## src/rtl/cache_access_sequencer_pkg.sv

```systemverilog
// Shared types and default widths for the L1/L2/memory request sequencer.
// Response-source codes match the resp_src encoding seen by the requester.
package cache_seq_pkg;

    localparam int ADDR_W_DEF      = 32;
    localparam int DATA_W_DEF      = 8;
    localparam int OFF_BITS_DEF    = 6;
    localparam int L1_IDX_BITS_DEF = 8;
    localparam int L2_IDX_BITS_DEF = 12;
    localparam int CNT_W_DEF       = 16;

    localparam logic [1:0] RESP_SRC_L1  = 2'd0;
    localparam logic [1:0] RESP_SRC_L2  = 2'd1;
    localparam logic [1:0] RESP_SRC_MEM = 2'd2;

    typedef enum logic [2:0] {
        ST_IDLE,
        ST_L1_LOOK,
        ST_L2_LOOK,
        ST_MEM,
        ST_RESP
    } seq_state_e;

endpackage

```

## src/rtl/cache_access_sequencer_if.sv

```systemverilog
// Request/response, L1/L2 array and memory-port signals of the sequencer.
// The slave modport is the sequencer; master is everything around it.
interface cache_seq_if #(
    parameter int ADDR_W      = cache_seq_pkg::ADDR_W_DEF,
    parameter int DATA_W      = cache_seq_pkg::DATA_W_DEF,
    parameter int L1_IDX_BITS = cache_seq_pkg::L1_IDX_BITS_DEF,
    parameter int L2_IDX_BITS = cache_seq_pkg::L2_IDX_BITS_DEF
);
    import cache_seq_pkg::*;

    logic                   req_valid;
    logic                   req_ready;
    logic [ADDR_W-1:0]      req_addr;
    logic                   req_rw;
    logic [DATA_W-1:0]      req_wdata;
    logic [L1_IDX_BITS-1:0] l1_index;
    logic [L2_IDX_BITS-1:0] l2_index;
    logic                   l1_valid;
    logic [ADDR_W-1:0]      l1_tag;
    logic [DATA_W-1:0]      l1_data;
    logic                   l2_valid;
    logic [ADDR_W-1:0]      l2_tag;
    logic [DATA_W-1:0]      l2_data;
    logic                   l1_fill_en;
    logic                   l2_fill_en;
    logic [ADDR_W-1:0]      fill_tag_l1;
    logic [ADDR_W-1:0]      fill_tag_l2;
    logic [DATA_W-1:0]      fill_data;
    logic                   mem_req;
    logic                   mem_we;
    logic [ADDR_W-1:0]      mem_addr;
    logic [DATA_W-1:0]      mem_wdata;
    logic                   mem_ack;
    logic [DATA_W-1:0]      mem_rdata;
    logic                   resp_valid;
    logic [DATA_W-1:0]      resp_data;
    logic [1:0]             resp_src;

    modport slave (
        input  req_valid, req_addr, req_rw, req_wdata,
        input  l1_valid, l1_tag, l1_data, l2_valid, l2_tag, l2_data,
        input  mem_ack, mem_rdata,
        output req_ready, l1_index, l2_index, l1_fill_en, l2_fill_en,
        output fill_tag_l1, fill_tag_l2, fill_data,
        output mem_req, mem_we, mem_addr, mem_wdata,
        output resp_valid, resp_data, resp_src
    );

    modport master (
        output req_valid, req_addr, req_rw, req_wdata,
        output l1_valid, l1_tag, l1_data, l2_valid, l2_tag, l2_data,
        output mem_ack, mem_rdata,
        input  req_ready, l1_index, l2_index, l1_fill_en, l2_fill_en,
        input  fill_tag_l1, fill_tag_l2, fill_data,
        input  mem_req, mem_we, mem_addr, mem_wdata,
        input  resp_valid, resp_data, resp_src
    );

endinterface

```

## src/rtl/cache_access_sequencer_sat_counter.sv

```systemverilog
// Saturating statistics counter; clear has priority over increment.
module sat_counter #(
    parameter int CNT_W = cache_seq_pkg::CNT_W_DEF
) (
    input  logic             clk,
    input  logic             rst_n,
    input  logic             inc,
    input  logic             clr,
    output logic [CNT_W-1:0] cnt
);
    import cache_seq_pkg::*;

    logic [CNT_W-1:0] cnt_reg;

    always_ff @(posedge clk or negedge rst_n) begin
        if (!rst_n) begin
            cnt_reg <= '0;
        end else if (clr) begin
            cnt_reg <= '0;
        end else if (inc && (cnt_reg != {CNT_W{1'b1}})) begin
            cnt_reg <= cnt_reg + 1'b1;
        end
    end

    assign cnt = cnt_reg;

endmodule

```

## src/rtl/cache_access_sequencer.sv

```systemverilog
// Sequences one request through L1, L2 and memory; write-through, no-allocate.
// Fills are scheduled during lookup and strobed together with the response.
module cache_access_sequencer #(
    parameter int ADDR_W      = cache_seq_pkg::ADDR_W_DEF,
    parameter int DATA_W      = cache_seq_pkg::DATA_W_DEF,
    parameter int OFF_BITS    = cache_seq_pkg::OFF_BITS_DEF,
    parameter int L1_IDX_BITS = cache_seq_pkg::L1_IDX_BITS_DEF,
    parameter int L2_IDX_BITS = cache_seq_pkg::L2_IDX_BITS_DEF,
    parameter int CNT_W       = cache_seq_pkg::CNT_W_DEF
) (
    input  logic             clk,
    input  logic             rst_n,
    cache_seq_if.slave       bus,
    input  logic             cnt_clr,
    output logic [CNT_W-1:0] l1_hit_cnt,
    output logic [CNT_W-1:0] l1_miss_cnt,
    output logic [CNT_W-1:0] l2_hit_cnt,
    output logic [CNT_W-1:0] l2_miss_cnt
);
    import cache_seq_pkg::*;

    localparam int L1_TAG_SH = OFF_BITS + L1_IDX_BITS;
    localparam int L2_TAG_SH = OFF_BITS + L2_IDX_BITS;

    seq_state_e        state_reg, state_next;
    logic [ADDR_W-1:0] addr_reg;
    logic              rw_reg;
    logic [DATA_W-1:0] wdata_reg;
    logic [DATA_W-1:0] resp_data_reg;
    logic [DATA_W-1:0] fill_data_reg;
    logic [1:0]        resp_src_reg;
    logic              fill_l1_reg;
    logic              fill_l2_reg;
    logic [ADDR_W-1:0] tag_l1, tag_l2;
    logic              l1_hit, l2_hit;
    logic [3:0]        cnt_inc;
    logic [CNT_W-1:0]  cnt_val [4];

    assign tag_l1 = addr_reg >> L1_TAG_SH;
    assign tag_l2 = addr_reg >> L2_TAG_SH;
    assign l1_hit = bus.l1_valid && (bus.l1_tag == tag_l1);
    assign l2_hit = bus.l2_valid && (bus.l2_tag == tag_l2);

    assign bus.l1_index    = addr_reg[OFF_BITS +: L1_IDX_BITS];
    assign bus.l2_index    = addr_reg[OFF_BITS +: L2_IDX_BITS];
    assign bus.fill_tag_l1 = tag_l1;
    assign bus.fill_tag_l2 = tag_l2;
    assign bus.fill_data   = fill_data_reg;
    assign bus.resp_data   = resp_data_reg;
    assign bus.resp_src    = resp_src_reg;
    assign bus.mem_we      = rw_reg;
    assign bus.mem_addr    = addr_reg;
    assign bus.mem_wdata   = wdata_reg;

    always_ff @(posedge clk or negedge rst_n) begin
        if (!rst_n) begin
            state_reg <= ST_IDLE;
        end else begin
            state_reg <= state_next;
        end
    end

    always_comb begin
        state_next     = state_reg;
        bus.req_ready  = 1'b0;
        bus.resp_valid = 1'b0;
        bus.mem_req    = 1'b0;
        bus.l1_fill_en = 1'b0;
        bus.l2_fill_en = 1'b0;
        cnt_inc        = '0;
        case (state_reg)
            ST_IDLE: begin
                bus.req_ready = 1'b1;
                if (bus.req_valid) state_next = ST_L1_LOOK;
            end
            ST_L1_LOOK: begin
                cnt_inc[0] = l1_hit;
                cnt_inc[1] = !l1_hit;
                state_next = (l1_hit && !rw_reg) ? ST_RESP : ST_L2_LOOK;
            end
            ST_L2_LOOK: begin
                cnt_inc[2] = l2_hit;
                cnt_inc[3] = !l2_hit;
                state_next = (l2_hit && !rw_reg) ? ST_RESP : ST_MEM;
            end
            ST_MEM: begin
                bus.mem_req = 1'b1;
                if (bus.mem_ack) state_next = ST_RESP;
            end
            ST_RESP: begin
                bus.resp_valid = 1'b1;
                bus.l1_fill_en = fill_l1_reg;
                bus.l2_fill_en = fill_l2_reg;
                state_next     = ST_IDLE;
            end
            default: state_next = ST_IDLE;
        endcase
    end

    // Writes keep resp_data at 0 and fill with their own data; reads overwrite both.
    always_ff @(posedge clk or negedge rst_n) begin
        if (!rst_n) begin
            addr_reg      <= '0;
            rw_reg        <= 1'b0;
            wdata_reg     <= '0;
            resp_data_reg <= '0;
            fill_data_reg <= '0;
            resp_src_reg  <= RESP_SRC_L1;
            fill_l1_reg   <= 1'b0;
            fill_l2_reg   <= 1'b0;
        end else begin
            case (state_reg)
                ST_IDLE: begin
                    if (bus.req_valid) begin
                        addr_reg      <= bus.req_addr;
                        rw_reg        <= bus.req_rw;
                        wdata_reg     <= bus.req_wdata;
                        resp_data_reg <= '0;
                        fill_data_reg <= bus.req_rw ? bus.req_wdata : '0;
                        fill_l1_reg   <= 1'b0;
                        fill_l2_reg   <= 1'b0;
                    end
                end
                ST_L1_LOOK: begin
                    if (rw_reg) begin
                        fill_l1_reg <= l1_hit;
                    end else if (l1_hit) begin
                        resp_data_reg <= bus.l1_data;
                        resp_src_reg  <= RESP_SRC_L1;
                    end
                end
                ST_L2_LOOK: begin
                    if (rw_reg) begin
                        fill_l2_reg <= l2_hit;
                    end else if (l2_hit) begin
                        resp_data_reg <= bus.l2_data;
                        fill_data_reg <= bus.l2_data;
                        fill_l1_reg   <= 1'b1;
                        resp_src_reg  <= RESP_SRC_L2;
                    end
                end
                ST_MEM: begin
                    if (bus.mem_ack) begin
                        resp_src_reg <= RESP_SRC_MEM;
                        if (!rw_reg) begin
                            resp_data_reg <= bus.mem_rdata;
                            fill_data_reg <= bus.mem_rdata;
                            fill_l1_reg   <= 1'b1;
                            fill_l2_reg   <= 1'b1;
                        end
                    end
                end
                default: ;
            endcase
        end
    end

    // Counter order: L1 hit, L1 miss, L2 hit, L2 miss.
    genvar gi;
    generate
        for (gi = 0; gi < 4; gi++) begin : g_cnt
            sat_counter #(.CNT_W(CNT_W)) u_cnt (
                .clk   (clk),
                .rst_n (rst_n),
                .inc   (cnt_inc[gi]),
                .clr   (cnt_clr),
                .cnt   (cnt_val[gi])
            );
        end
    endgenerate

    assign l1_hit_cnt  = cnt_val[0];
    assign l1_miss_cnt = cnt_val[1];
    assign l2_hit_cnt  = cnt_val[2];
    assign l2_miss_cnt = cnt_val[3];

endmodule
```

## src/flat_wrapper.sv

```systemverilog
// flat-port wrapper written by rule: the top's interface ports become plain ports
module cache_access_sequencer_flat import cache_seq_pkg::*;
#(
    parameter int ADDR_W      = cache_seq_pkg::ADDR_W_DEF,
    parameter int DATA_W      = cache_seq_pkg::DATA_W_DEF,
    parameter int OFF_BITS    = cache_seq_pkg::OFF_BITS_DEF,
    parameter int L1_IDX_BITS = cache_seq_pkg::L1_IDX_BITS_DEF,
    parameter int L2_IDX_BITS = cache_seq_pkg::L2_IDX_BITS_DEF,
    parameter int CNT_W       = cache_seq_pkg::CNT_W_DEF
)
  (clk, rst_n, cnt_clr, l1_hit_cnt, l1_miss_cnt, l2_hit_cnt, l2_miss_cnt, bus_req_valid, bus_req_addr, bus_req_rw, bus_req_wdata, bus_l1_valid, bus_l1_tag, bus_l1_data, bus_l2_valid, bus_l2_tag, bus_l2_data, bus_mem_ack, bus_mem_rdata, bus_req_ready, bus_l1_index, bus_l2_index, bus_l1_fill_en, bus_l2_fill_en, bus_fill_tag_l1, bus_fill_tag_l2, bus_fill_data, bus_mem_req, bus_mem_we, bus_mem_addr, bus_mem_wdata, bus_resp_valid, bus_resp_data, bus_resp_src);
  cache_seq_if #(.ADDR_W(ADDR_W), .DATA_W(DATA_W), .L1_IDX_BITS(L1_IDX_BITS), .L2_IDX_BITS(L2_IDX_BITS)) bus_i ();
  input  logic clk;
  input  logic rst_n;
  input  logic cnt_clr;
  output logic [CNT_W-1:0] l1_hit_cnt;
  output logic [CNT_W-1:0] l1_miss_cnt;
  output logic [CNT_W-1:0] l2_hit_cnt;
  output logic [CNT_W-1:0] l2_miss_cnt;
  input wire logic [$bits(bus_i.req_valid)-1:0] bus_req_valid;
  input wire logic [$bits(bus_i.req_addr)-1:0] bus_req_addr;
  input wire logic [$bits(bus_i.req_rw)-1:0] bus_req_rw;
  input wire logic [$bits(bus_i.req_wdata)-1:0] bus_req_wdata;
  input wire logic [$bits(bus_i.l1_valid)-1:0] bus_l1_valid;
  input wire logic [$bits(bus_i.l1_tag)-1:0] bus_l1_tag;
  input wire logic [$bits(bus_i.l1_data)-1:0] bus_l1_data;
  input wire logic [$bits(bus_i.l2_valid)-1:0] bus_l2_valid;
  input wire logic [$bits(bus_i.l2_tag)-1:0] bus_l2_tag;
  input wire logic [$bits(bus_i.l2_data)-1:0] bus_l2_data;
  input wire logic [$bits(bus_i.mem_ack)-1:0] bus_mem_ack;
  input wire logic [$bits(bus_i.mem_rdata)-1:0] bus_mem_rdata;
  output wire logic [$bits(bus_i.req_ready)-1:0] bus_req_ready;
  output wire logic [$bits(bus_i.l1_index)-1:0] bus_l1_index;
  output wire logic [$bits(bus_i.l2_index)-1:0] bus_l2_index;
  output wire logic [$bits(bus_i.l1_fill_en)-1:0] bus_l1_fill_en;
  output wire logic [$bits(bus_i.l2_fill_en)-1:0] bus_l2_fill_en;
  output wire logic [$bits(bus_i.fill_tag_l1)-1:0] bus_fill_tag_l1;
  output wire logic [$bits(bus_i.fill_tag_l2)-1:0] bus_fill_tag_l2;
  output wire logic [$bits(bus_i.fill_data)-1:0] bus_fill_data;
  output wire logic [$bits(bus_i.mem_req)-1:0] bus_mem_req;
  output wire logic [$bits(bus_i.mem_we)-1:0] bus_mem_we;
  output wire logic [$bits(bus_i.mem_addr)-1:0] bus_mem_addr;
  output wire logic [$bits(bus_i.mem_wdata)-1:0] bus_mem_wdata;
  output wire logic [$bits(bus_i.resp_valid)-1:0] bus_resp_valid;
  output wire logic [$bits(bus_i.resp_data)-1:0] bus_resp_data;
  output wire logic [$bits(bus_i.resp_src)-1:0] bus_resp_src;
  assign bus_i.req_valid = bus_req_valid;
  assign bus_i.req_addr = bus_req_addr;
  assign bus_i.req_rw = bus_req_rw;
  assign bus_i.req_wdata = bus_req_wdata;
  assign bus_i.l1_valid = bus_l1_valid;
  assign bus_i.l1_tag = bus_l1_tag;
  assign bus_i.l1_data = bus_l1_data;
  assign bus_i.l2_valid = bus_l2_valid;
  assign bus_i.l2_tag = bus_l2_tag;
  assign bus_i.l2_data = bus_l2_data;
  assign bus_i.mem_ack = bus_mem_ack;
  assign bus_i.mem_rdata = bus_mem_rdata;
  assign bus_req_ready = bus_i.req_ready;
  assign bus_l1_index = bus_i.l1_index;
  assign bus_l2_index = bus_i.l2_index;
  assign bus_l1_fill_en = bus_i.l1_fill_en;
  assign bus_l2_fill_en = bus_i.l2_fill_en;
  assign bus_fill_tag_l1 = bus_i.fill_tag_l1;
  assign bus_fill_tag_l2 = bus_i.fill_tag_l2;
  assign bus_fill_data = bus_i.fill_data;
  assign bus_mem_req = bus_i.mem_req;
  assign bus_mem_we = bus_i.mem_we;
  assign bus_mem_addr = bus_i.mem_addr;
  assign bus_mem_wdata = bus_i.mem_wdata;
  assign bus_resp_valid = bus_i.resp_valid;
  assign bus_resp_data = bus_i.resp_data;
  assign bus_resp_src = bus_i.resp_src;
  cache_access_sequencer #(.ADDR_W(ADDR_W), .DATA_W(DATA_W), .OFF_BITS(OFF_BITS), .L1_IDX_BITS(L1_IDX_BITS), .L2_IDX_BITS(L2_IDX_BITS), .CNT_W(CNT_W)) u_core (.clk(clk), .rst_n(rst_n), .bus(bus_i), .cnt_clr(cnt_clr), .l1_hit_cnt(l1_hit_cnt), .l1_miss_cnt(l1_miss_cnt), .l2_hit_cnt(l2_hit_cnt), .l2_miss_cnt(l2_miss_cnt));
endmodule
```

## config.mk

```make
export PLATFORM = ihp-sg13g2
export DESIGN_NAME = cache_access_sequencer_flat
export DESIGN_NICKNAME = d
export VERILOG_FILES = /design/src/rtl/cache_access_sequencer_pkg.sv /design/src/rtl/cache_access_sequencer_if.sv /design/src/rtl/cache_access_sequencer_sat_counter.sv /design/src/rtl/cache_access_sequencer.sv /design/src/flat_wrapper.sv
export SDC_FILE = /design/constraint.sdc
export NUM_CORES = 1
export LEC_CHECK = 0
export BUFFER_PORTS_ARGS = -buffer_cell sg13g2_buf_1
export CELL_PAD_IN_SITES_DETAIL_PLACEMENT = 1
export CELL_PAD_IN_SITES_GLOBAL_PLACEMENT = 1
export CORE_ASPECT_RATIO = 1.4
export CORE_MARGIN = 20
export CORE_UTILIZATION = 30
export DETAILED_ROUTE_END_ITERATION = 7
export PLACE_DENSITY_LB_ADDON = 0.1
export SETUP_SLACK_MARGIN = 0.5
export SLEW_MARGIN = 40
export SYNTH_ARGS = -nofsm -noshare
export SYNTH_HDL_FRONTEND = slang
export SYNTH_SLANG_ARGS = --single-unit
```

## constraint.sdc

```tcl
create_clock -name clk -period 1.8 [get_ports clk]
set_clock_uncertainty 0.15 [all_clocks]
set_input_delay 0.27 -clock clk [delete_from_list [all_inputs] [get_ports clk]]
set_output_delay 0.27 -clock clk [all_outputs]
set_load 0.01 [all_outputs]
```

* Word-level counts from Yosys, hierarchy flattened *
Index checks and enable logic that the tools add are counted.

storage, ports and cells
  flip-flop bits (word level) = 128
  bits of input ports = 136
  output and inout bits = 212
  word-level logic and storage cells = 108

operators by class
  add/sub/neg operators = 4
  equal/unequal tests = 19
  mux-type cells = 46
  reductions and logical operators = 26

operator list
  operator                                                number
  two-way mux 16 bit                                      8
  two-way mux 8 bit                                       9
  adder 16 x 1 -> 16 bit (second input constant)          4
  inequality test 16 bit (second input constant)          4
  == test 32 x 14 -> 1 bit                                1
  == test 32 x 18 -> 1 bit                                1
  one-hot mux 8 bit (4 select lines)                      1
  one-hot mux 8 bit (3 select lines)                      1
  two-way mux 2 bit                                       7
  two-way mux 1 bit                                       12
  two-way mux 3 bit                                       4
  one-hot mux 3 bit (4 select lines)                      1
  AND reduction 6 bit                                     2
  inequality test 2 bit (second input constant)           5
  logical AND 1 bit                                       8
  inequality test 2 x 1 -> 1 bit (second input constant)  4
  AND reduction 8 bit                                     1
  nonzero test 2 bit                                      4
  AND reduction 7 bit                                     1
  == test 3 x 2 -> 1 bit (second input constant)          2
  one-hot mux 2 bit (3 select lines)                      1
  nonzero test 3 bit                                      2
  AND reduction 5 bit                                     1
  one-hot mux 1 bit (4 select lines)                      1
  other kinds (7)                                         10

* Logic depth before layout (Yosys ltp) *
Gate-level depths: netlist of run 1.

  word-level depth = 7
  depth in mapped cells = 9
  mapped depth without buffers = 6

* Modules after synthesis *
Synthesis of run 1 repeated with hierarchy kept, for this count alone.

second synthesis, totals
  cells, all modules = 764
  area total of the unflattened synthesis = 12,656.9 um^2

modules (own cells, without submodules)
  module                  instances  cells each  area an instance (um^2)  sequential area each (um^2)
  cache_access_sequencer  1          408         6,792.8                  3,135.3
  sat_counter             4          89          1,466.0                  783.8

* Least setup slack after synthesis of run 1 *
No wires, ideal clock.

  path type = register -> register
  from = reg u_core.addr_reg[24] (netlist: u_core.bus.mem_addr[24])
  to = reg u_core.g_cnt[0].u_cnt.cnt_reg[10]
  library setup time = 118 ps
  data arrival time = 1,313 ps
  data required time = 1,532 ps
  setup slack = 219 ps
  cell stages (with the launch flop) = 9
  buffers on the path = 2
  clock period less this slack = 1,581 ps
  cells stage by stage = dfrbpq_1 > xnor2_1 > nand4_1 > or4_1 > buf_2 > nor3_2 > buf_4 > nand3_1 > mux2_1

between the ends
  cells in the longest elaborated chain, start to end = 5

RTL lines
  item                                 line                                      text
  from (decl)                          cache_access_sequencer.sv:26              logic [ADDR_W-1:0] addr_reg;
  from (signal assigned)               cache_access_sequencer.sv:115             addr_reg <= bus.req_addr;
  == test 32 x 18 -> 1 bit             cache_access_sequencer.sv:41              assign l1_hit = bus.l1_valid && (bus.l1_tag == tag_l1);
  logical AND 1 bit                    cache_access_sequencer.sv:41
  two-way mux 2 bit                    cache_access_sequencer.sv:71              case (state_reg)
  logical AND 1 bit                    cache_access_sequencer_sat_counter.sv:20  end else if (inc && (cnt_reg != {CNT_W{1'b1}})) begin
  nonzero test 2 bit (no source line)  n/a
  to (signal assigned)                 cache_access_sequencer_sat_counter.sv:21  cnt_reg <= cnt_reg + 1'b1;
  to (decl)                            cache_access_sequencer_sat_counter.sv:13  logic [CNT_W-1:0] cnt_reg;

No other way between the ends.
A chain may end at the register's enable or synchronous reset.

* Worst setup path after layout of run 1 *
  from = reg u_core.addr_reg[30] (netlist: u_core.bus.mem_addr[30])
  to = reg u_core.g_cnt[1].u_cnt.cnt_reg[13]

between the ends
  cells in the longest elaborated chain, start to end = 6

RTL lines
  item                                 line                                      text
  == test 32 x 18 -> 1 bit             cache_access_sequencer.sv:41
  logical AND 1 bit                    cache_access_sequencer.sv:41
  logical NOT 1 bit                    cache_access_sequencer.sv:78              cnt_inc[1] = !l1_hit;
  two-way mux 2 bit                    cache_access_sequencer.sv:71
  logical AND 1 bit                    cache_access_sequencer_sat_counter.sv:20
  nonzero test 2 bit (no source line)  n/a
  to (signal assigned)                 cache_access_sequencer_sat_counter.sv:21
  to (decl)                            cache_access_sequencer_sat_counter.sv:13

No other way between the ends.

==> results of run 1 <==
==> final cells by class <==
cell class	count	area [um2]	share of cell area (%)
Inverter	32	176.0	0.9161
Multi-Input combinational cell	480	5786	30.12
Tie cell	32	232.2	1.209
Sequential cell	128	6309	32.84
Clock buffer	52	1526	7.943
Timing Repair Buffer	536	5182	26.97
==> metrics by stage <==
| step | cells | setup TNS, ps | setup slack [ps] |
|---|---|---|---|
| 2_1_floorplan | 797 | 0 | 258.1 |
| 6_report | 1260 | 0 | 89.41 |
| 4_1_cts | 1224 | 0 | 60.61 |
| 3_5_place_dp | 1088 | -3084 | -202.7 |
| 3_3_place_gp | 1088 | -2980 | -184.5 |
| 5_1_grt | 1260 | -231.0 | -50.63 |
==> worst register-to-register path, stage by stage, from the launching register on <==
cell	delay, ps
dfrbpq_2	200
xnor2_1	100
nand4_1	210
buf_1	110
or4_1	210
buf_8	100
buf_1	70
o21ai_1	120
buf_1	100
buf_1	70
o21ai_1	70
a21oi_1	70
==> timing repair <==
action,4_1_cts,5_1_grt
setup buffers,42,36
hold buffers,42,0
resized for setup,80,65
setup endpoints to repair,108,145
endpoints found under the hold margin,42,0
pin swaps,51,23
==> cell usage after synthesis <==
library cell	instances	area (um2)
dfrbpq_1	128	6271
buf_1	110	798.3
mux2_1	79	1433
nor2_1	46	333.8
a21oi_1	43	390.1
nand2_1	42	304.8
xnor2_1	42	609.6
nand3_1	33	299.4
inv_1	32	174.2
a21o_1	28	355.6
nand4_1	28	304.8
nor2b_1	26	235.9
and2_1	16	145.2
o21ai_1	16	145.2
nor3_1	13	117.9
nor4_1	12	130.6
buf_2	11	99.79
or3_1	11	139.7
and3_1	7	88.91
a221oi_1	6	87.09
and4_1	6	87.09
nand2b_1	6	54.43
xor2_1	6	87.09
buf_4	4	58.06
or2_1	4	36.29
nor4_2	3	65.32
nand3b_1	2	25.40
nor3_2	2	32.66
or4_1	2	29.03
a22oi_1	1	10.85
tielo	1	7.258
==> cell families (layout without fill, tap and decap cells) <==
kind of cell,Yosys count,count (layout),share of synthesized area (%)
XOR/XNOR,48,48,5.377
multiplexers,79,79,11.06
flip-flops,128,128,48.39
AND/OR/NAND/NOR,259,259,18.76
buffers and inverters,157,620,8.723
AO/OA/AOI/OAI,94,94,7.631
other,1,32,0.05601
==> how the worst max path moves through the flow <==
stage / from / endpoint / slack [ps] / depth (start not counted)
final: u_core.bus.mem_addr[30] / u_core.g_cnt[1].u_cnt.cnt[13] / 90 / 11
after floorplan: bus_l1_tag[6] / u_core.g_cnt[0].u_cnt.cnt[7] / 260 / 8
after detailed placement: bus_l1_tag[3] / u_core.g_cnt[1].u_cnt.cnt[3] / -200 / 9
after CTS: u_core.bus.mem_addr[23] / u_core.g_cnt[1].u_cnt.cnt[3] / 60 / 9
after global placement: bus_l1_tag[3] / u_core.g_cnt[1].u_cnt.cnt[3] / -180 / 9
after global routing: u_core.bus.mem_addr[30] / u_core.g_cnt[1].u_cnt.cnt[13] / -50 / 11
==> power by group <==
part / total (uW) / internal (uW) / switching (uW)
combinational: 4010 / 2160 / 1840
clock: 3730 / 2650 / 1080
sequential: 5200 / 4850 / 353
==> metal layers <==
layer	vias up	track usage [%]	wire [um]
Metal1	3602	-	-
Metal2	3091	19.77	20460
Metal3	48	14.69	19060
Metal4	0	0.02838	498
Metal5	-	0	0
==> run metrics, run 1 <==
vias in the first global route 7,649; CP Class reg2reg; Tot GR Track Use 8.514%; Initial Util 30.57%; CP required 1890 ps; count of final setup violators 0; WHS 42.87 ps; commonest cells after routing, fill and taps aside buf_1 (401), dfrbpq_1 (107), mux2_1 (79), buf_8 (71), nor2_1 (43); DRT antenna net count 0; most common cell after layout, fill and taps aside buf_1; outcome complete, but fails checks; CP bufs+invs 5; first-pass GRT wire length 58,150 um; Detail Placement HPWL 31,720 um; Worst Hold Launch bus_l1_data[2]; critical path, cell by cell xnor2_1 > nand4_1 > buf_1 > or4_1 > buf_8 > buf_1 > o21ai_1 > buf_1 > buf_1 > o21ai_1 > a21oi_1; Num CTS Buffers 49; Residual DRC 0; initial antenna violation count 0; synthesis-stage register bit count 128; Hold Path Depth 3; leakage 1.487 uW; fmax 0.5846 GHz; TritonRoute pass-1 iters 4; Final Cell Area 0.01921 mm2; PwrDens 673.8 mW/mm2; Setup crit end kind flip-flop; Largest stage delay, worst path 210 ps; Data arrival, critical path 1800 ps; Tapcell Cnt 0; Congestion Overflow GR 0; slowest CP cell nand4_1; RSZ-0062 raised after global routing true; Yosys warnings 1; IO Pins 348; sequential share of the synthesized area 48.39%; Final Hold Fails 0; Post-DP Area 0.01550 mm2; worst skew pair latency 370 ps; Nets 1,395; buffers added on ports 315; cell count after synthesis 766; Worst R2R Start u_core.bus.mem_addr[30]; CP Launch Type flip-flop; Final Core Density 45.33%; Netlist cell types 31; Overall Power 12,940 uW; Worst path top cell family by delay buffers and inverters; cell repeated most along the worst path buf_1; CTS tree done; fillcell total 2,888; initial detailed-routing violation count 200; worst reg2reg endpoint u_core.g_cnt[1].u_cnt.cnt[13]; DR vias 6,741; hold path endpoint u_core.bus.resp_data[2]; Die Y 285.9 um; total core area 0.04238 mm2; number of flip-flops in the largest register 64; max-fanout violation count 1; violated checks fanout limit; Sink Count 128; die area 0.06166 mm2; largest net degree at the start of global routing 17; Mean Syn Cell Area 16.92 um2; Routed WL per cell 31.76 um; R2R Setup Slk 90 ps; cell row count 64; antenna fix cells 0; Routed Wire Length 40,010 um; HP Class in2reg; Die W 215.7 um; final worst-path cycle share 95.03%; R2R depth 11; actual slew at the worst max-slew pin 332.1 ps; layout cell share with drive strength beyond 1 16.75%; Mapped Area 0.01296 mm2; Reg clk slew, reported paths 20 ps; Routability Congestion 0.6438; clock tree buffer depth 3; Min Clock Period, post-route 1711 ps; Max rail drop VDD 8159 uV; mean number of vias per cell 5.350; relative slew slack 86.75%; fin. max-slew vios 0; # H-tree levels 5; area grow syn2layout 48.25%; MaxCap Viol Count 0; crit path max fanout 4; clock tree root driver cell buf_8
Power figures use the tool's default switching activity.
==> inputs of run 2 (changes only) <==
==> constraint.sdc (replaced) <==
create_clock -name clk -period 1.8 [get_ports clk]
set_clock_uncertainty 0.15 [all_clocks]
set_input_delay 0.18 -clock clk [delete_from_list [all_inputs] [get_ports clk]]
set_output_delay 0.18 -clock clk [all_outputs]
set_load 0.01 [all_outputs]
==> run 2 against run 1 <==
Against the previous run:
- the run still ends with fanout limit unresolved
- worst setup slack gained 69 ps
- largest cell class unchanged
- first-iteration DRC count grew 13%
- design area shrank 1.5%
- via count shrank 0.58%
==> run metrics, run 2 (synthesis gave the netlist of run 1 again) <==
fin. max-slew vios 0 (unchanged); Max rail drop VDD 8776 uV (+7.6%); final worst-path cycle share 91.20% (-3.8 points); crit path max fanout 5 (+1); largest net degree at the start of global routing 17 (unchanged); R2R Setup Slk 160 ps (+70 ps); RSZ-0062 raised after global routing true; Routed WL per cell 30.92 um (-2.6%); Final Core Density 44.66% (-0.66 points); Die Y 285.9 um (unchanged); setup TNS 0 ps (unchanged); Worst Hold Launch cnt_clr; vias in the first global route 7,753 (+1.4%); Num CTS Buffers 49 (unchanged); Detail Placement HPWL 30,560 um (-3.6%); CP Launch Type flip-flop; area of the multi-input gates 0.005830 mm2 (+0.75%); Setup crit end kind flip-flop; slowest CP cell or3_2; Tapcell Cnt 0 (unchanged); PwrDens 660.4 mW/mm2 (-2.0%); hold path endpoint u_core.g_cnt[0].u_cnt.cnt[4]; actual slew at the worst max-slew pin 315.7 ps (-16.39 ps); Hold Path Depth 3 (unchanged); CP Class reg2reg; DR vias 6,702 (-0.58%); clock tree buffer depth 3 (unchanged); violated checks fanout limit; layout cell share with drive strength beyond 1 15.98% (-0.77 points); Die W 215.7 um (unchanged); worst skew pair latency 370 ps (about the same); Routed Wire Length 38,900 um (-2.8%); fillcell total 2,912 (+0.83%); initial antenna violation count 0 (unchanged); relative slew slack 87.41% (+0.65 points); number of flip-flops in the largest register 64 (unchanged); TritonRoute pass-1 iters 4 (unchanged); fmax 0.6091 GHz (+4.2%); CP bufs+invs 3 (-2); Final Hold Fails 0 (unchanged); Worst path top cell family by delay simple AND/OR/NAND/NOR gates; # H-tree levels 5 (unchanged); mean number of vias per cell 5.328 (-0.42%); HP Class in2reg; Congestion Overflow GR 0 (unchanged); die area 0.06166 mm2 (unchanged); R2R depth 9 (-2); Min Clock Period, post-route 1642 ps (-68.92 ps); initial detailed-routing violation count 226 (+13%); clock tree root driver cell buf_8; Routability Congestion 0.6436 (about the same); Largest stage delay, worst path 210 ps (about the same); first-pass GRT wire length 57,700 um (-0.78%); Residual DRC 0 (unchanged); buffers added on ports 315 (unchanged); Sink Count 128 (unchanged); count of final setup violators 0 (unchanged); Reg clk slew, reported paths 30 ps (about the same); cell row count 64 (unchanged); worst reg2reg endpoint u_core.g_cnt[0].u_cnt.cnt[11]; Data arrival, critical path 1740 ps (-60 ps); commonest cells after routing, fill and taps aside buf_1 (414), dfrbpq_1 (98), mux2_1 (79), buf_8 (54), dlygate4sd3_1 (53); area grow syn2layout 46.08%; outcome complete, but fails checks; total core area 0.04238 mm2 (unchanged); CP required 1900 ps (about the same); Worst R2R Start u_core.bus.mem_addr[27]; Nets 1,395 (unchanged); cell repeated most along the worst path buf_2; IO Pins 348 (unchanged); Initial Util 30.57% (unchanged); leakage 1.490 uW (+0.21%); most common cell after layout, fill and taps aside buf_1; FF+latch area 0.006325 mm2 (+0.26%); max-fanout violation count 1 (unchanged); Tot GR Track Use 8.419% (-0.095 points); critical path, cell by cell xnor2_1 > nand4_1 > buf_2 > buf_2 > or3_2 > nor3_2 > buf_2 > nand4_1 > mux2_1; MaxCap Viol Count 0 (unchanged); antenna fix cells 0 (unchanged); DRT antenna net count 0 (unchanged); CTS tree done
[run 2: cell types whose count changed in the layout (fill, tap and decap cells not counted), moves of 2 or more]
cell and change:
dfrbpq_2 +9, buf_4 -4, dfrbpq_1 -9, nor3_1 -2
dlygate4sd3_1 +11, nor3_2 +2, buf_2 -2, buf_8 -17
buf_16 -3, buf_1 +13, a21oi_2 +2, a21oi_1 -2
[run 2: per-stage QoR]
| stage | worst slack [ps] | std cells | hold slack, ps | total power, uW | area [um2] |
|---|---|---|---|---|---|
| after floorplan | 296.6 | 797 | 112.4 | 7141 | 13320 |
| after global placement | -2.296 | 1083 | 136.4 | 8316 | 15420 |
| after detailed placement | 6.264 | 1083 | 141.2 | 8307 | 15420 |
| after CTS | 165.9 | 1241 | -7.336 | 12560 | 18620 |
| after global routing | 57.17 | 1258 | 18.02 | 13120 | 18930 |
| final | 158.3 | 1258 | 12.26 | 12500 | 18930 |
[run 2: worst max path at each step]
stage / start / to / slack, ps / cells past startpoint
global route: u_core.bus.mem_addr[29] / u_core.bus.resp_src[1] / 60 / 9
finish: u_core.bus.mem_addr[27] / u_core.g_cnt[0].u_cnt.cnt[11] / 160 / 9
global placement: bus_l2_tag[14] / u_core.bus.fill_data[4] / -2 / 10
detailed placement: bus_l2_tag[11] / u_core.bus.resp_data[4] / 6 / 9
CTS: u_core.bus.mem_addr[24] / u_core.g_cnt[2].u_cnt.cnt[2] / 170 / 9
floorplan: u_core.bus.mem_addr[20] / u_core.g_cnt[0].u_cnt.cnt[7] / 300 / 8
[run 2: final cells by class]
class	count	share of cell area (%)
multi-input cells	480	30.80
inverters	32	0.9202
repair buffers	536	25.66
clock buffers	50	7.984
flip-flops and latches	128	33.41
tie cells	32	1.227
[run 2: worst min-delay path, cell delays in order]
cell,delay (ps)
buf_1,110
buf_1,150
nor2_1,60
[run 2: what timing repair did]
item                                   4_1_cts  5_1_grt
setup endpoints to repair                  115      107
gates cloned                                 0        0
hold buffers                                53        0
setup buffers                               55       17
endpoints found under the hold margin       63        0
pin swaps                                   58       27
gates resized for setup                     80       33
[run 2: where the power goes]
group | total [uW] | internal [uW] | switching [uW]
registers | 5220 | 4860 | 360
logic | 3570 | 1830 | 1740
clock network | 3720 | 2640 | 1080
[run 2: routing by layer]
layer | up-vias | routed length, um | track usage [%]
Metal1 | 3612 | - | -
Metal2 | 3073 | 19850 | 19.26
Metal3 | 17 | 18990 | 14.78
Metal4 | 0 | 61 | 0
Metal5 | - | 0 | 0
==> inputs of run 3 (changes only) <==
==> constraint.sdc (replaced) <==
create_clock -name clk -period 1.8 [get_ports clk]
set_clock_uncertainty 0.15 [all_clocks]
set_input_delay 0.09 -clock clk [delete_from_list [all_inputs] [get_ports clk]]
set_output_delay 0.09 -clock clk [all_outputs]
set_load 0.01 [all_outputs]
==> run 3 against run 2 <==
Against the previous run:
- sequential power about the same
- critical path depth unchanged
- global-route usage increased by 0.48 points
- critical endpoint is now u_core.g_cnt[1].u_cnt.cnt[13]
- the run still ends with fanout limit unresolved
- clock-buffer cell count increased by 2
- die area unchanged
==> run metrics, run 3 (synthesis gave the netlist of run 1 again) <==
mean number of vias per cell 5.357 (+0.55%); max-fanout violation count 1 (unchanged); area grow syn2layout 47.56%; Data arrival, critical path 1740 ps (about the same); Detail Placement HPWL 32,290 um (+5.6%); cell repeated most along the worst path o21ai_1; Non-Filler Instances 1,270 (+0.95%); final worst-path cycle share 91.69% (+0.49 points); cell row count 64 (unchanged); RSZ-0062 raised after global routing true; fmax 0.6059 GHz (-0.54%); MaxCap Viol Count 0 (unchanged); die area 0.06166 mm2 (unchanged); initial antenna violation count 0 (unchanged); Max rail drop VDD 15,830 uV (+80%); R2R Setup Slk 150 ps (about the same); leakage 1.479 uW (-0.77%); CTS tree done; Setup crit end kind flip-flop; total core area 0.04238 mm2 (unchanged); violated checks fanout limit; clock tree root driver cell buf_8; setup TNS 0 ps (unchanged); crit path max fanout 8 (+3); Post-DP Area 0.01551 mm2 (+0.61%); WL Metal3 19,090 um (+0.55%); slowest CP cell or4_1; critical path, cell by cell buf_2 > xnor2_1 > nand4_1 > or4_1 > buf_8 > o21ai_1 > buf_4 > o21ai_1 > a21oi_1; worst skew pair latency 370 ps (about the same); Final Cell Area 0.01912 mm2 (+1.0%); CP Launch Type flip-flop; antenna fix cells 0 (unchanged); Placed Instances 1,090 (+0.65%); Num CTS Buffers 49 (unchanged); Routed WL per cell 32.40 um (+4.8%); actual slew at the worst max-slew pin 344.4 ps (+28.65 ps); Sink Count 128 (unchanged); Routability Congestion 0.6591 (+2.4%); fillcell total 2,916 (+0.14%); Routed Wire Length 41,150 um (+5.8%); DRT antenna net count 0 (unchanged); layout cell share with drive strength beyond 1 13.86% (-2.1 points); CP required 1890 ps (about the same); Nets 1,405 (+0.72%); Residual DRC 0 (unchanged); CP Class reg2reg; most common cell after layout, fill and taps aside buf_1; Die Y 285.9 um (unchanged); outcome complete, but fails checks; DR WL Metal4 474 um (+680%); Die W 215.7 um (unchanged); Initial Util 30.57% (unchanged); IO Pins 348 (unchanged); count of final setup violators 0 (unchanged); commonest cells after routing, fill and taps aside buf_1 (420), dfrbpq_1 (104), mux2_1 (79), dlygate4sd3_1 (69), buf_8 (57); Final Hold Fails 0 (unchanged); buffers added on ports 315 (unchanged); TritonRoute pass-1 iters 4 (unchanged); largest net degree at the start of global routing 17 (unchanged); vias in the first global route 7,731 (-0.28%); Tot GR Track Use 8.900% (+0.48 points); HP Class in2reg; Congestion Overflow GR 0 (unchanged); first-pass GRT wire length 60,370 um (+4.6%); initial detailed-routing violation count 224 (-0.88%); fin. max-slew vios 0 (unchanged); Reg clk slew, reported paths 30 ps (about the same); PwrDens 656.3 mW/mm2 (-0.63%); # H-tree levels 5 (unchanged); number of flip-flops in the largest register 64 (unchanged); Metal2 WL 21,590 um (+8.8%); Min Clock Period, post-route 1651 ps (+8.834 ps); clock tree buffer depth 3 (unchanged); Tapcell Cnt 0 (unchanged); DR vias 6,803 (+1.5%); Largest stage delay, worst path 220 ps (about the same); relative slew slack 86.26% (-1.1 points)
==> run 3: path summary, 6_finish.rpt <==
| path | startpoint | endpoint | cells after the start |
|---|---|---|---|
| setup / recovery | u_core.bus.mem_addr[24] | u_core.g_cnt[1].u_cnt.cnt[13] | 9 |
| hold / removal | bus_l1_tag[29] | u_core.state_reg[2] | 6 |
| setup reg to reg | u_core.bus.mem_addr[24] | u_core.g_cnt[1].u_cnt.cnt[13] | 9 |
| hold reg to reg | u_core.bus.resp_src[0] | u_core.bus.resp_src[0] | 2 |
| max in group asynchronous | rst_n | u_core.g_cnt[3].u_cnt.cnt[10] | 5 |
| min in group asynchronous | rst_n | u_core.g_cnt[2].u_cnt.cnt[4] | 3 |
==> run 3: per-stage QoR <==
step / total power, uW / hold slack, ps / util [%] / worst slack, ps
6_report: 12550 / 66.35 / 45.12 / 149.5
5_1_grt: 13170 / 94.81 / 45.12 / 52.66
4_1_cts: 12520 / 56.12 / 44.43 / 114.7
3_5_place_dp: 8386 / 132.5 / 36.60 / -21.03
3_3_place_gp: 8379 / 131.3 / 36.60 / 33.13
2_1_floorplan: 7141 / 35.57 / - / 296.6
==> run 3: where the power goes <==
part | switching, uW | total, uW | internal, uW
Clock | 1070 | 3720 | 2650
Sequential | 369 | 5220 | 4850
Combinational | 1790 | 3610 | 1820
==> run 3: routing by layer <==
layer	GRT usage (%)	vias to the layer above	share of wire [%]
Metal4	0.1561	0	1.2
Metal5	0	-	0
Metal3	14.70	63	46
Metal2	21.36	3100	52
Metal1	-	3640	-
==> run 3: final cells by class <==
| type | instances | area (um2) | area share (%) |
|---|---|---|---|
| timing repair buffer | 546 | 5100 | 26.67 |
| inverter | 32 | 176.0 | 0.9204 |
| sequential | 128 | 6314 | 33.02 |
| clock buffer | 52 | 1526 | 7.980 |
| tie | 32 | 232.2 | 1.215 |
| multi-input combinational | 480 | 5773 | 30.19 |
==> run 3: what timing repair did <==
action                                 in CTS  in global routing
setup buffers                              44                 15
setup endpoints to repair                 128                123
pin swaps                                  43                 30
resized for setup                          58                 31
hold buffers                               69                  0
endpoints found under the hold margin      71                  0
==> run 3: critical path, delay by kind of cell, from the launching register on <==
| family | cells | cell delay, ps |
|---|---|---|
| AND/OR/NAND/NOR | 2 | 400 |
| flip-flops | 1 | 200 |
| buffers and inverters | 3 | 360 |
| XOR/XNOR | 1 | 80 |
| AO/OA/AOI/OAI | 3 | 330 |
